===== config.mk =====
export PLATFORM = asap7
export DESIGN_NAME = pipe_ctrl
export DESIGN_NICKNAME = d
export VERILOG_FILES = /design/src/rtl/pipe_ctrl_pkg.sv /design/src/rtl/pipe_ctrl_mc_tracker.sv /design/src/rtl/pipe_ctrl.sv
export SDC_FILE = /design/constraint.sdc
export NUM_CORES = 1
export LEC_CHECK = 0
export BUFFER_PORTS_ARGS = -buffer_cell BUFx2_ASAP7_75t_R
export CAP_MARGIN = 5
export CORE_MARGIN = 1.2
export CORE_UTILIZATION = 35
export CORNER = TC
export CTS_CLUSTER_DIAMETER = 25
export DETAILED_ROUTE_END_ITERATION = 10
export PLACE_DENSITY = 0.86
export RECOVER_POWER = 50
export SLEW_MARGIN = 20
export SYNTH_ARGS = -nofsm -noshare
export SYNTH_HDL_FRONTEND = slang
export SYNTH_SLANG_ARGS = --single-unit

===== constraint.sdc =====
# times in ps, capacitances in fF
create_clock -name clk -period 230 [get_ports clk]
set_input_delay 23 -clock clk [delete_from_list [all_inputs] [get_ports clk]]
set_output_delay 23 -clock clk [all_outputs]
set_load 2 [all_outputs]

===== src/rtl/pipe_ctrl_pkg.sv =====
// Shared types for the pipeline sequencer: per-stage stall vector, multicycle FSM
// state and the canonical stall patterns for each requesting stage.
package pipe_ctrl_pkg;

    // Bit order {wb, mem, ex, id, if, pc}; a 1 holds that register.
    typedef logic [5:0] stall_t;

    typedef enum logic {
        MC_IDLE = 1'b0,
        MC_BUSY = 1'b1
    } mc_state_t;

    localparam stall_t STALL_NONE = 6'b000000;
    localparam stall_t STALL_IF   = 6'b000011;
    localparam stall_t STALL_ID   = 6'b000111;
    localparam stall_t STALL_EX   = 6'b001111;
    localparam stall_t STALL_MEM  = 6'b011111;

endpackage


===== src/rtl/pipe_ctrl_mc_tracker.sv =====
// Multicycle-EX handshake FSM (start/done/abort) plus a saturating hang watchdog
// whose sticky timeout flag survives until reset.
module pipe_ctrl_mc_tracker
    import pipe_ctrl_pkg::*;
#(
    parameter int MC_MAX_CYCLES = 64
) (
    input  logic clk,
    input  logic rst,
    input  logic start_i,
    input  logic done_i,
    input  logic exc_i,
    input  logic mem_stall_i,
    output logic go_o,
    output logic abort_o,
    output logic busy_o,
    output logic ex_stall_o,
    output logic timeout_o
);

    localparam int WD_W = $clog2(MC_MAX_CYCLES);
    localparam logic [WD_W-1:0] WD_LAST = WD_W'(MC_MAX_CYCLES - 1);

    mc_state_t       state_q, state_d;
    logic [WD_W-1:0] wd_q, wd_d;
    logic            to_q, to_d;
    logic            hit;

    always_ff @(posedge clk or posedge rst) begin
        if (rst) begin
            state_q <= MC_IDLE;
            wd_q    <= '0;
            to_q    <= 1'b0;
        end else begin
            state_q <= state_d;
            wd_q    <= wd_d;
            to_q    <= to_d;
        end
    end

    always_comb begin
        state_d    = state_q;
        wd_d       = wd_q;
        to_d       = to_q;
        go_o       = 1'b0;
        abort_o    = 1'b0;
        ex_stall_o = 1'b0;
        hit        = 1'b0;
        case (state_q)
            MC_IDLE: begin
                // A done seen while idle is stale and deliberately ignored.
                ex_stall_o = start_i;
                wd_d       = '0;
                if (start_i && !exc_i && !mem_stall_i) begin
                    state_d = MC_BUSY;
                    go_o    = 1'b1;
                end
            end
            MC_BUSY: begin
                ex_stall_o = !done_i;
                hit        = (wd_q == WD_LAST);
                if (hit) begin
                    to_d = 1'b1;
                end
                if (exc_i) begin
                    state_d = MC_IDLE;
                    abort_o = 1'b1;
                    wd_d    = '0;
                end else if (done_i) begin
                    state_d = MC_IDLE;
                    wd_d    = '0;
                end else if (!hit) begin
                    wd_d = wd_q + 1'b1;
                end
            end
            default: state_d = MC_IDLE;
        endcase
    end

    assign busy_o    = (state_q == MC_BUSY);
    assign timeout_o = to_q | hit;

endmodule


===== src/rtl/pipe_ctrl.sv =====
// Pipeline sequencer: stall priority, exception flush/redirect and optional
// performance counters (enabled by defining PIPE_PERF_CNT_EN).
module pipe_ctrl
    import pipe_ctrl_pkg::*;
#(
    parameter int MC_MAX_CYCLES = 64,
    parameter int CNT_W         = 32
) (
    input  logic             clk,
    input  logic             rst,
    input  logic             if_stallreq_i,
    input  logic             id_stallreq_i,
    input  logic             ex_mc_start_i,
    input  logic             ex_mc_done_i,
    input  logic             mem_stallreq_i,
    input  logic             exc_i,
    input  logic [31:0]      exc_pc_i,
    output logic [5:0]       stall_o,
    output logic             flush_o,
    output logic [31:0]      new_pc_o,
    output logic             mc_go_o,
    output logic             mc_abort_o,
    output logic             mc_busy_o,
    output logic             mc_timeout_o,
    output logic [CNT_W-1:0] stall_cnt_o,
    output logic [CNT_W-1:0] mc_cnt_o
);

    logic mc_go, mc_abort, mc_ex_stall;

    pipe_ctrl_mc_tracker #(
        .MC_MAX_CYCLES(MC_MAX_CYCLES)
    ) u_mc_tracker (
        .clk        (clk),
        .rst        (rst),
        .start_i    (ex_mc_start_i),
        .done_i     (ex_mc_done_i),
        .exc_i      (exc_i),
        .mem_stall_i(mem_stallreq_i),
        .go_o       (mc_go),
        .abort_o    (mc_abort),
        .busy_o     (mc_busy_o),
        .ex_stall_o (mc_ex_stall),
        .timeout_o  (mc_timeout_o)
    );

    // Request paths are combinational, so reset masks them to keep outputs quiet.
    always_comb begin
        stall_o  = STALL_NONE;
        flush_o  = 1'b0;
        new_pc_o = '0;
        if (rst) begin
            stall_o = STALL_NONE;
        end else if (exc_i) begin
            flush_o  = 1'b1;
            new_pc_o = exc_pc_i;
        end else if (mem_stallreq_i) begin
            stall_o = STALL_MEM;
        end else if (mc_ex_stall) begin
            stall_o = STALL_EX;
        end else if (id_stallreq_i) begin
            stall_o = STALL_ID;
        end else if (if_stallreq_i) begin
            stall_o = STALL_IF;
        end
    end

    assign mc_go_o    = mc_go & !rst;
    assign mc_abort_o = mc_abort & !rst;

`ifdef PIPE_PERF_CNT_EN
    logic [CNT_W-1:0] stall_cnt_q, stall_cnt_d;
    logic [CNT_W-1:0] mc_cnt_q, mc_cnt_d;

    always_comb begin
        stall_cnt_d = stall_cnt_q + ((stall_o != STALL_NONE) ? CNT_W'(1) : CNT_W'(0));
        mc_cnt_d    = mc_cnt_q + (mc_busy_o ? CNT_W'(1) : CNT_W'(0));
    end

    always_ff @(posedge clk or posedge rst) begin
        if (rst) begin
            stall_cnt_q <= '0;
            mc_cnt_q    <= '0;
        end else begin
            stall_cnt_q <= stall_cnt_d;
            mc_cnt_q    <= mc_cnt_d;
        end
    end

    assign stall_cnt_o = stall_cnt_q;
    assign mc_cnt_o    = mc_cnt_q;
`else
    assign stall_cnt_o = '0;
    assign mc_cnt_o    = '0;
`endif

endmodule


Word level (Yosys, flattened, before mapping)
Index checks and enable logic that the tools add are counted.
{"block": "totals", "ff_bits": 8, "input_bits": 40, "output_inout_bits": 107, "elab_cells": 39}
{"block": "op_classes", "n_addsub": 1, "eq_ne": 2, "n_mux": 22, "bitwise": 4, "reduce_logical": 7}
{"cell": "$mux 32", "n": 2}
{"cell": "$mux 6", "n": 3}
{"cell": "$mux 5", "n": 3}
{"cell": "$pmux 6 s2", "n": 1}
{"cell": "$mux 1", "n": 8}
{"cell": "$add 6x1->6 const B", "n": 1}
{"cell": "$eq 6x6->1 const B", "n": 1}
{"cell": "$logic_not 1->1", "n": 4}
{"cell": "$mux 4", "n": 1}
{"cell": "$ne 4x4->1 const B", "n": 1}
{"cell": "$pmux 1 s2", "n": 2}
{"cell": "$mux 3", "n": 1}
{"cell": "$and 1x1->1", "n": 2}
{"cell": "$logic_and 1x1->1", "n": 2}
{"cell": "$mux 2", "n": 1}
{"cell": "$reduce_and 2->1", "n": 1}
{"cell": "$not 1->1", "n": 1}
{"cell": "$or 1x1->1", "n": 1}

Longest topological paths before layout
Gate-level depths: netlist (run 1).
{"block": "logic_depth", "word_depth": 6, "ltp_mapped": 4}

By module
Synthesis (run 1) repeated with hierarchy kept, for this count alone.
{"block": "hier_totals", "hier_cells": 155, "hier_area_um2": 16.053}
{"module": "pipe_ctrl", "instances": 1, "cells_each": 116, "area_each_um2": 10.221, "seq_area_each_um2": 0.000}
{"module": "pipe_ctrl_mc_tracker", "instances": 1, "cells_each": 39, "area_each_um2": 5.832, "seq_area_each_um2": 3.033}

Worst setup path before layout (run 1)
Ideal clock, no wire load.
{"block": "synth_path", "kind": "flip-flop to output port", "startpoint": "reg u_mc_tracker.state_q, in the netlist u_mc_tracker.busy_o", "endpoint": "out stall_o[1]", "arrival_ps": 177.5, "t_required_ps": 207.0, "setup_slack_ps": 29.5, "path_stages_with_launch": 5, "cell_sequence": "DFFASRHQNx1 AND2x2 OR3x1 OA21x2 BUFx2"}
{"block": "synth_between", "elab_chain_cells": 6}
{"item": "start, declared", "line": "pipe_ctrl_mc_tracker.sv:24", "text": "mc_state_t state_q, state_d;"}
{"item": "start signal, assigned", "line": "pipe_ctrl_mc_tracker.sv:35", "text": "state_q <= state_d;"}
{"item": "$not 1->1", "line": "pipe_ctrl_mc_tracker.sv:49", "text": "case (state_q)"}
{"item": "$pmux 1 s2 (*)", "line": "pipe_ctrl_mc_tracker.sv:49"}
{"item": "$mux 4 (*)", "line": "pipe_ctrl.sv:59", "text": "end else if (mc_ex_stall) begin"}
{"item": "$mux 5 (*)", "line": "pipe_ctrl.sv:57", "text": "end else if (mem_stallreq_i) begin"}
{"item": "$mux 5 (*)", "line": "pipe_ctrl.sv:54", "text": "end else if (exc_i) begin"}
{"item": "$mux 5 (*)", "line": "pipe_ctrl.sv:52", "text": "if (rst) begin"}
{"item": "end, declared", "line": "pipe_ctrl.sv:18", "text": "output logic [5:0] stall_o,"}
Mark *: on every way between the ends. The rest lies on a longest branch, timed or not.

Worst setup path after layout (run 1)
{"block": "layout_path", "startpoint": "reg u_mc_tracker.state_q, in the netlist u_mc_tracker.busy_o", "endpoint": "out stall_o[0]"}
Same word-level chain as after synthesis.

==> run_results.csv, run 1 <==
group,metric,value,unit
finish,syn2layout_area_growth,41.8,%
worst_setup_path,cpMaxStageDelayCell,"DFFASRHQNx1",
status,violations,"negative setup slack",
timing,hold_violations,0,
finish,fin_area,20.9,µm²
timing,period_share,1.04,
clock_tree,path_clk_slew,16,ps
synthesis,yosysSeqAreaShare,0.206,
synthesis,yosysTopAreaCellShare,0.341,
worst_setup_path,crit_arrival,217,ps
worst_setup_path,cp_cell_sequence,"AND2x2 > OR3x1 > OA21x2 > BUFx3",
worst_setup_path,crit_fanout,3,
clock_tree,clock-sinks,8,
finish,layout_commonest_cell,"BUFx2",
global_route,grt_use_total,0.0667,
worst_setup_path,worst_path_largest_cell_delay,68,ps
placement,place_congestion,0.521,
timing,setup_viol,4,
floorplan,rows,23,
flow_run,maxCapViolCount,0,
timing,slew_violations,0,
worst_setup_path,worstPathRequired,207,ps
placement,dp_cells,285,
worst_setup_path,worst_setup_path_end_kind,"primary output",
detailed_routing,drt_iter0_drc,10,
synthesis,syn_avg_cell_area,0.0951,µm²
worst_setup_path,critPathTopFamily,"flip-flops",
worst_setup_path,start_kind,"flip-flop",
floorplan,die-area,79.0,µm²
global_route,grt_pass1_vias,1474,
synthesis,ys_top_cells_by_area,"BUFx2 (34%), DFFASRHQNx1 (21%), AND3x1 (20%), AND2x2 (3.6%), OA21x2 (2.8%)",
synthesis,yosysWarnings,1,
power,leakage,0.0161,µW
detailed_routing,num_vias,1453,
detailed_routing,via_per_inst,4.98,
finish,final_cell_count_no_fill,292,
placement,port_buffers,81,
floorplan,die_y,8.89,µm
detailed_routing,wirelength,458,µm
synthesis,syn_area,14.7,µm²
timing,rsz0062_at_grt,"yes",
timing,period_minus_slack,240,ps
timing,fmax,4170,MHz
timing,layout_setup_ws,-9.71,ps
power,irDropWorstVdd,1.86,mV
floorplan,core-area,39.9,µm²
global_route,grt_pass1_wl,661,µm
power,fin_total_pwr,114,µW
timing,tightest_slew,74.9,ps
clock_tree,cts_tree,"done",
synthesis,syn_inst,155,
clock_tree,cts_buffers,3,
synthesis,ys_ff_latch,8,
status,status,"complete, but fails checks",
floorplan,initial_core_util,0.369,
finish,layout_common_cells,"BUFx2 (81), TIELOx1 (65), AND3x1 (34)",
clock_tree,clk_latency,38,ps
timing,max_slew_margin,0.766,
detailed_routing,top_layer_used,"M5",
finish,nets,288,
detailed_routing,wl_m2,134,µm
clock_tree,htree_levels,1,
worst_setup_path,path_class,"reg -> out",
floorplan,dieWidth,8.89,µm
placement,placed_area,20.2,µm²
detailed_routing,wl_m4,77,µm
clock_tree,cts_root_buf,"BUFx2",
global_route,grt_overflow_total,0,
global_route,grt_max_degree,25,
placement,pre_cts_slack,24.2,ps
worst_hold_path,hold_path_class,"in -> async",
detailed_routing,drt_first_pass_iters,4,
power,power.density,5450,nW/µm²
synthesis,yosysUniqueCellTypes,18,
timing,skew,2.87,ps
floorplan,num_io_pins,147,
detailed_routing,final_antenna_net_count,0,
synthesis,yosysTopAreaCell,"BUFx2",
detailed_routing,wl_per_cell,1.57,µm
finish,final_util,0.524,
clock_tree,cts_hold_buf,0,
detailed_routing,drc_errors,0,
detailed_routing,m3_length,176,µm
worst_setup_path,crit_buf_inv,1,
placement,dpl.hpwl,407,µm
finish,final_layout_size_suffix_gt1_frac,0.443,
finish,diodes,0,
clock_tree,cts_buffer_depth,2,
==> synthesized netlist by cell type, drive strengths merged <==
cell / n
AND2: 6
AND3: 35
AO21: 3
BUF: 73
DFFASRHQN: 8
INV: 6
NAND2: 4
NOR2: 4
OA21: 4
OA211: 3
OR2: 2
OR3: 4
OR4: 1
TIEHI: 1
TIELO: 1
==> power breakdown <==
group	internal (µW)	leakage (µW)	total [µW]	switching (µW)
logic	26.1	0.0148	63.6	37.5
registers	23.3	0.00113	23.6	0.355
clock network	13.3	0.000205	26.7	13.3
total	62.7	0.0161	114	51.2
==> stage by stage <==
step,hold WS (ps),setup TNS (ps)
after global placement,54.6,0
after global routing,20.2,-63.8
after detailed placement,54.9,0
after CTS,12.4,-38.7
final,16.8,-29.6
after floorplan,46.9,0
==> final timing paths <==
path	start	slack (ps)	cells after the start	end
max	u_mc_tracker.busy_o$_DFF_PP0_	-10	4	stall_o[0]
min	rst	17	3	u_mc_tracker.wd_q[2]$_DFFE_PP0P_
max reg2reg	u_mc_tracker.wd_q[2]$_DFFE_PP0P_	18	5	u_mc_tracker.wd_q[1]$_DFFE_PP0P_
min reg2reg	u_mc_tracker.to_q$_DFFE_PP0P_	68	2	u_mc_tracker.to_q$_DFFE_PP0P_
max in group asynchronous	rst	190	3	u_mc_tracker.wd_q[4]$_DFFE_PP0P_
min in group clk	ex_mc_done_i	32	4	u_mc_tracker.busy_o$_DFF_PP0_
==> flip-flops by register name, summed over array words and instances, names as in the netlist <==
signal / cells
u_mc_tracker.wd_q: 6
u_mc_tracker.busy_o: 1
u_mc_tracker.to_q: 1
==> worst min-delay path, delay by kind of cell <==
| family | cells | cell delay (ps) |
|---|---|---|
| buffers and inverters | 3 | 63 |
==> timing repair <==
item                                    in CTS  in global routing
setup buffers                                2                  2
pin swaps                                    5                  4
resized for setup                            7                  0
endpoints found under the setup margin       5                  5
==> cell type report <==
class / count / area (µm²)
inverters: 6 / 0.262
clock buffers: 3 / 0.219
well taps: 46 / 1.34
flip-flops and latches: 8 / 3.03
repair buffers: 90 / 6.91
multi-input cells: 66 / 5.95
tie cells: 73 / 3.19
fillers: 244 / 19.0
==> logic make-up after synthesis <==
logic type / count (synthesis) / synth area share
simple gates: 56 / 0.334
compound gates: 10 / 0.0692
other cells: 2 / 0.00593
flops: 8 / 0.206
buf+inv: 79 / 0.385
==> routing by layer <==
layer	track usage	up-vias
M6	0	0
M7	0	-
M4	0.0520	85
M2	0.112	653
M3	0.113	168
M5	0.0597	0
M1	-	547
No activity file was read; power rests on OpenSTA's default activity.
==> run 2: changes to the inputs <==
RECOVER_POWER = 100   (was 50)
==> run_results.csv, run 2 (synthesis results as in run 1) <==
group,metric,value,unit
status,status,"complete, but fails checks",
finish,largest_reg_flops,6,
floorplan,die-area,79.0,µm²
global_route,m3_usage,0.113,
finish,final_cell_count_no_fill,292,
worst_setup_path,crit_fanout,3,
worst_setup_path,worstPathRequired,207,ps
floorplan,core-area,39.9,µm²
clock_tree,cts_root_buf,"BUFx2",
timing,rsz0062_at_grt,"yes",
timing,period_minus_slack,240,ps
worst_setup_path,start_kind,"flip-flop",
flow_run,maxCapViolCount,0,
timing,skew,2.87,ps
finish,layout_common_cells,"BUFx2 (84), TIELOx1 (65), AND3x1 (34)",
global_route,grt.busiest_layer,"M3",
detailed_routing,m3_length,176,µm
placement,port_buffers,81,
timing,period_share,1.04,
placement,place_congestion,0.521,
detailed_routing,drc_errors,0,
clock_tree,cts_hold_buf,0,
status,violations,"negative setup slack",
placement,placed_area,20.2,µm²
placement,pre_cts_slack,24.2,ps
clock_tree,htree_levels,1,
floorplan,initial_core_util,0.369,
power,fin_total_pwr,114,µW
global_route,grt_overflow_total,0,
detailed_routing,final_antenna_net_count,0,
clock_tree,clock-sinks,8,
finish,final.fill_count,243,
power,irDropWorstVdd,1.86,mV
timing,tightest_slew,74.9,ps
power,leakage,0.0159,µW
floorplan,rows,23,
worst_setup_path,crit_arrival,217,ps
clock_tree,clk_latency,38,ps
timing,max_slew_margin,0.766,
worst_hold_path,hold_path_class,"in -> async",
timing,fmax,4170,MHz
detailed_routing,wl_m2,134,µm
floorplan,die_y,8.89,µm
detailed_routing,wl_per_cell,1.57,µm
finish,nets,288,
global_route,grt_pass1_wl,661,µm
worst_setup_path,worst_setup_path_end_kind,"primary output",
power,power.density,5460,nW/µm²
finish,layout_commonest_cell,"BUFx2",
clock_tree,cts_buffers,3,
global_route,grt_use_total,0.0667,
worst_setup_path,r2r_start,"u_mc_tracker.wd_q[2]$_DFFE_PP0P_",
placement,dpl.hpwl,407,µm
finish,diodes,0,
finish,final_layout_size_suffix_gt1_frac,0.443,
timing,hold_violations,0,
detailed_routing,drt_first_pass_iters,4,
global_route,use_m2,0.112,
clock_tree,path_clk_slew,16,ps
worst_setup_path,startpoint,"u_mc_tracker.busy_o$_DFF_PP0_",
clock_tree,cts_tree,"done",
finish,fin_area,20.9,µm²
detailed_routing,wl_m4,77,µm
floorplan,num_io_pins,147,
timing,setup_viol,4,
placement,dp_cells,285,
floorplan,dieWidth,8.89,µm
detailed_routing,drt_iter0_drc,10,
detailed_routing,wirelength,458,µm
finish,final_util,0.523,
worst_setup_path,path_class,"reg -> out",
clock_tree,cts_buffer_depth,2,
timing,slew_violations,0,
global_route,grt_pass1_vias,1474,
finish,max_flop_register,"u_mc_tracker.wd_q",
detailed_routing,num_vias,1453,
global_route,grt_max_degree,25,
timing,layout_setup_ws,-9.71,ps
finish,syn2layout_area_growth,41.5,%
global_route,m4_usage,0.0520,
detailed_routing,via_per_inst,4.98,
==> run 2: critical path: stages (launching register included) <==
cell,delay (ps)
DFFASRHQNx1,68
AND2x2,31
OR3x1,33
OA21x2,28
BUFx3,20
==> run 2: worst paths after layout <==
path | to | slack [ps] | depth (start not counted)
setup / recovery | stall_o[0] | -10 | 4
hold reg to reg | u_mc_tracker.to_q$_DFFE_PP0P_ | 68 | 2
setup reg to reg | u_mc_tracker.wd_q[1]$_DFFE_PP0P_ | 13 | 5
hold / removal | u_mc_tracker.wd_q[2]$_DFFE_PP0P_ | 17 | 3
min in group clk | u_mc_tracker.busy_o$_DFF_PP0_ | 32 | 4
max in group asynchronous | u_mc_tracker.wd_q[4]$_DFFE_PP0P_ | 190 | 3
==> run 2: per-layer routing <==
layer | part of all wire | vias to the layer above
M6 | 0 | 0
M1 | - | 547
M4 | 0.17 | 85
M5 | 0.15 | 0
M2 | 0.29 | 653
M7 | 0 | -
M3 | 0.38 | 168
==> run 2: timing repair <==
| action | 4_1_cts | 5_1_grt |
|---|---|---|
| pin swaps | 5 | 4 |
| setup buffers | 2 | 2 |
| gates resized for setup | 7 | 0 |
| setup endpoints to repair | 5 | 5 |
==> run 2: cell type report <==
type                    instances  area [µm²]  area share
multi-input cells              66        5.95       0.285
tie cells                      73        3.19       0.153
flip-flops and latches          8        3.03       0.145
inverters                       6       0.262      0.0126
well taps                      46        1.34      0.0643
clock buffers                   3       0.219      0.0105
repair buffers                 90        6.87       0.329
==> run 2: through the flow <==
stage	hold slack (ps)	TNS, ps
floorplan	46.9	0
finish	16.8	-29.6
CTS	12.4	-38.7
global route	20.2	-63.2
global placement	54.6	0
detailed placement	54.9	0
==> run 2: where the power goes <==
group	switching, µW	internal (µW)
sequential	0.351	23.3
clock	13.3	13.3
combinational	37.5	26.1
==> run 3: changes to the inputs <==
MAX_ROUTING_LAYER = M5   (was default)
SKIP_CTS_REPAIR_TIMING = 1   (was default)
==> run_results.csv, run 3 (synthesis results as in run 1) <==
group,metric,value,unit
detailed_routing,drc_errors,0,
clock_tree,htree_levels,1,
detailed_routing,wl_per_cell,1.59,µm
finish,final.fill_count,258,
placement,dpl.hpwl,414,µm
power,p_switching,51.1,µW
detailed_routing,top_layer_used,"M5",
power,seq_power_share,0.208,
timing,hold_violations,0,
global_route,grt_overflow_total,0,
flow_run,maxCapViolCount,0,
detailed_routing,via_per_inst,4.87,
worst_setup_path,crit_arrival,218,ps
power,leakage,0.0157,µW
floorplan,die-area,79.0,µm²
detailed_routing,drt_first_pass_iters,2,
power,irDropWorstVdd,1.60,mV
timing,max_slew_margin,0.792,
clock_tree,clock-sinks,8,
timing,setup_viol,5,
floorplan,rows,23,
worst_setup_path,crit_fanout,3,
power,power_frac_comb,0.561,
status,status,"complete, but fails checks",
worst_setup_path,worstPathRequired,207,ps
placement,dp_cells,285,
clock_tree,cts_tree,"done",
global_route,grt_use_total,0.0871,
global_route,grt_max_degree,25,
global_route,grt_pass1_wl,654,µm
floorplan,initial_core_util,0.369,
placement,placed_area,20.2,µm²
global_route,grt_pass1_vias,1447,
power,intPower,62.8,µW
detailed_routing,wirelength,462,µm
clock_tree,clk_latency,37,ps
clock_tree,path_clk_slew,15,ps
placement,place_congestion,0.570,
status,violations,"negative setup slack",
timing,layout_setup_ws,-11.0,ps
finish,max_flop_register,"u_mc_tracker.wd_q",
timing,skew,2.41,ps
detailed_routing,wl_m4,60,µm
worst_setup_path,cp_cell_sequence,"AND2x2 > OR3x1 > OA21x2 > BUFx3",
timing,fmax,4150,MHz
power,clkPwrFrac,0.231,
timing,fin_hold_ws,17.7,ps
worst_setup_path,reg2reg_depth,4,
worst_setup_path,worst_path_largest_cell_delay,69,ps
detailed_routing,drt_iter0_drc,11,
finish,fin_area,20.8,µm²
worst_setup_path,start_kind,"flip-flop",
floorplan,core-area,39.9,µm²
finish,final_layout_size_suffix_gt1_frac,0.443,
worst_setup_path,r2r_start,"u_mc_tracker.wd_q[0]$_DFFE_PP0P_",
detailed_routing,num_vias,1411,
floorplan,die_y,8.89,µm
timing,setup_tns,-42.4,ps
power,power.density,5480,nW/µm²
placement,port_buffers,81,
timing,rsz0062_at_grt,"yes",
detailed_routing,final_antenna_net_count,0,
timing,tightest_slew,66.5,ps
finish,syn2layout_area_growth,41.1,%
timing,period_minus_slack,241,ps
finish,nets,286,
finish,layout_common_cells,"BUFx2 (81), TIELOx1 (65), AND3x1 (34)",
clock_tree,cts_root_buf,"BUFx2",
finish,final_cell_count_no_fill,290,
detailed_routing,m3_length,178,µm
finish,largest_reg_flops,6,
timing,period_share,1.05,
clock_tree,cts_buffer_depth,2,
finish,diodes,0,
worst_setup_path,critPathTopFamily,"flip-flops",
worst_setup_path,crit_buf_inv,1,
power,swShare,0.449,
worst_setup_path,worst_setup_path_end_kind,"primary output",
worst_setup_path,cpMaxStageDelayCell,"DFFASRHQNx1",
worst_setup_path,r2r-end,"u_mc_tracker.wd_q[4]$_DFFE_PP0P_",
floorplan,num_io_pins,147,
timing,slew_violations,0,
finish,layout_commonest_cell,"BUFx2",
detailed_routing,wl_m2,153,µm
worst_hold_path,hold_path_class,"in -> async",
clock_tree,cts_buffers,3,
floorplan,dieWidth,8.89,µm
worst_setup_path,path_class,"reg -> out",
worst_setup_path,reg2reg_slack,29,ps
run 3: cell count changes in the layout (fill, tap and decap cells not counted):
cell and delta:
NOR2x1 -1, NOR2x2 +1, BUFx2 -3, BUFx3 +1
run 3: per-stage QoR:
step                setup WS [ps]  utilization  power [µW]
detailed placement           24.9        0.506        85.5
global placement             28.3        0.506        85.0
global route                -16.9        0.521         120
CTS                         -18.3        0.511         112
finish                      -11.0        0.521         114
floorplan                    29.5            -        81.4
run 3: tightest hold or removal path, stage by stage:
cell   delay [ps]
BUFx2          16
INVx1           9
BUFx2          38
run 3: worst max path at each step:
stage / startpoint / to / slack [ps] / cells past startpoint
6_report: u_mc_tracker.busy_o$_DFF_PP0_ / stall_o[1] / -11 / 4
5_1_grt: u_mc_tracker.busy_o$_DFF_PP0_ / stall_o[1] / -17 / 4
4_1_cts: u_mc_tracker.wd_q[1]$_DFFE_PP0P_ / mc_timeout_o / -18 / 4
3_5_place_dp: u_mc_tracker.wd_q[1]$_DFFE_PP0P_ / mc_timeout_o / 25 / 4
3_3_place_gp: u_mc_tracker.wd_q[1]$_DFFE_PP0P_ / mc_timeout_o / 28 / 4
2_1_floorplan: u_mc_tracker.busy_o$_DFF_PP0_ / stall_o[1] / 30 / 4
run 3: power groups by stage:
stage	Sequential (µW)	Combinational (µW)	Clock, µW
6_report	23.7	63.9	26.3
4_1_cts	23.6	61.4	27.2
3_5_place_dp	24.2	61.3	0
3_3_place_gp	24.2	60.9	0
5_1_grt	23.7	67.7	28.4
2_1_floorplan	24.2	57.2	0
run 3: final cells by class:
type,count,area (µm²),area share
Timing Repair Buffer,88,6.74,0.324
Inverter,6,0.262,0.0126
Tap cell,46,1.34,0.0645
Clock buffer,3,0.219,0.0105
Tie cell,73,3.19,0.154
Sequential cell,8,3.03,0.146
Multi-Input combinational cell,66,6.01,0.289
run 3: layer usage:
layer  GRT usage  vias up
M2         0.124      605
M1             -      543
M4        0.0352       85
M5        0.0646        0
M7             -        -
M6             -        0
M3         0.112      178
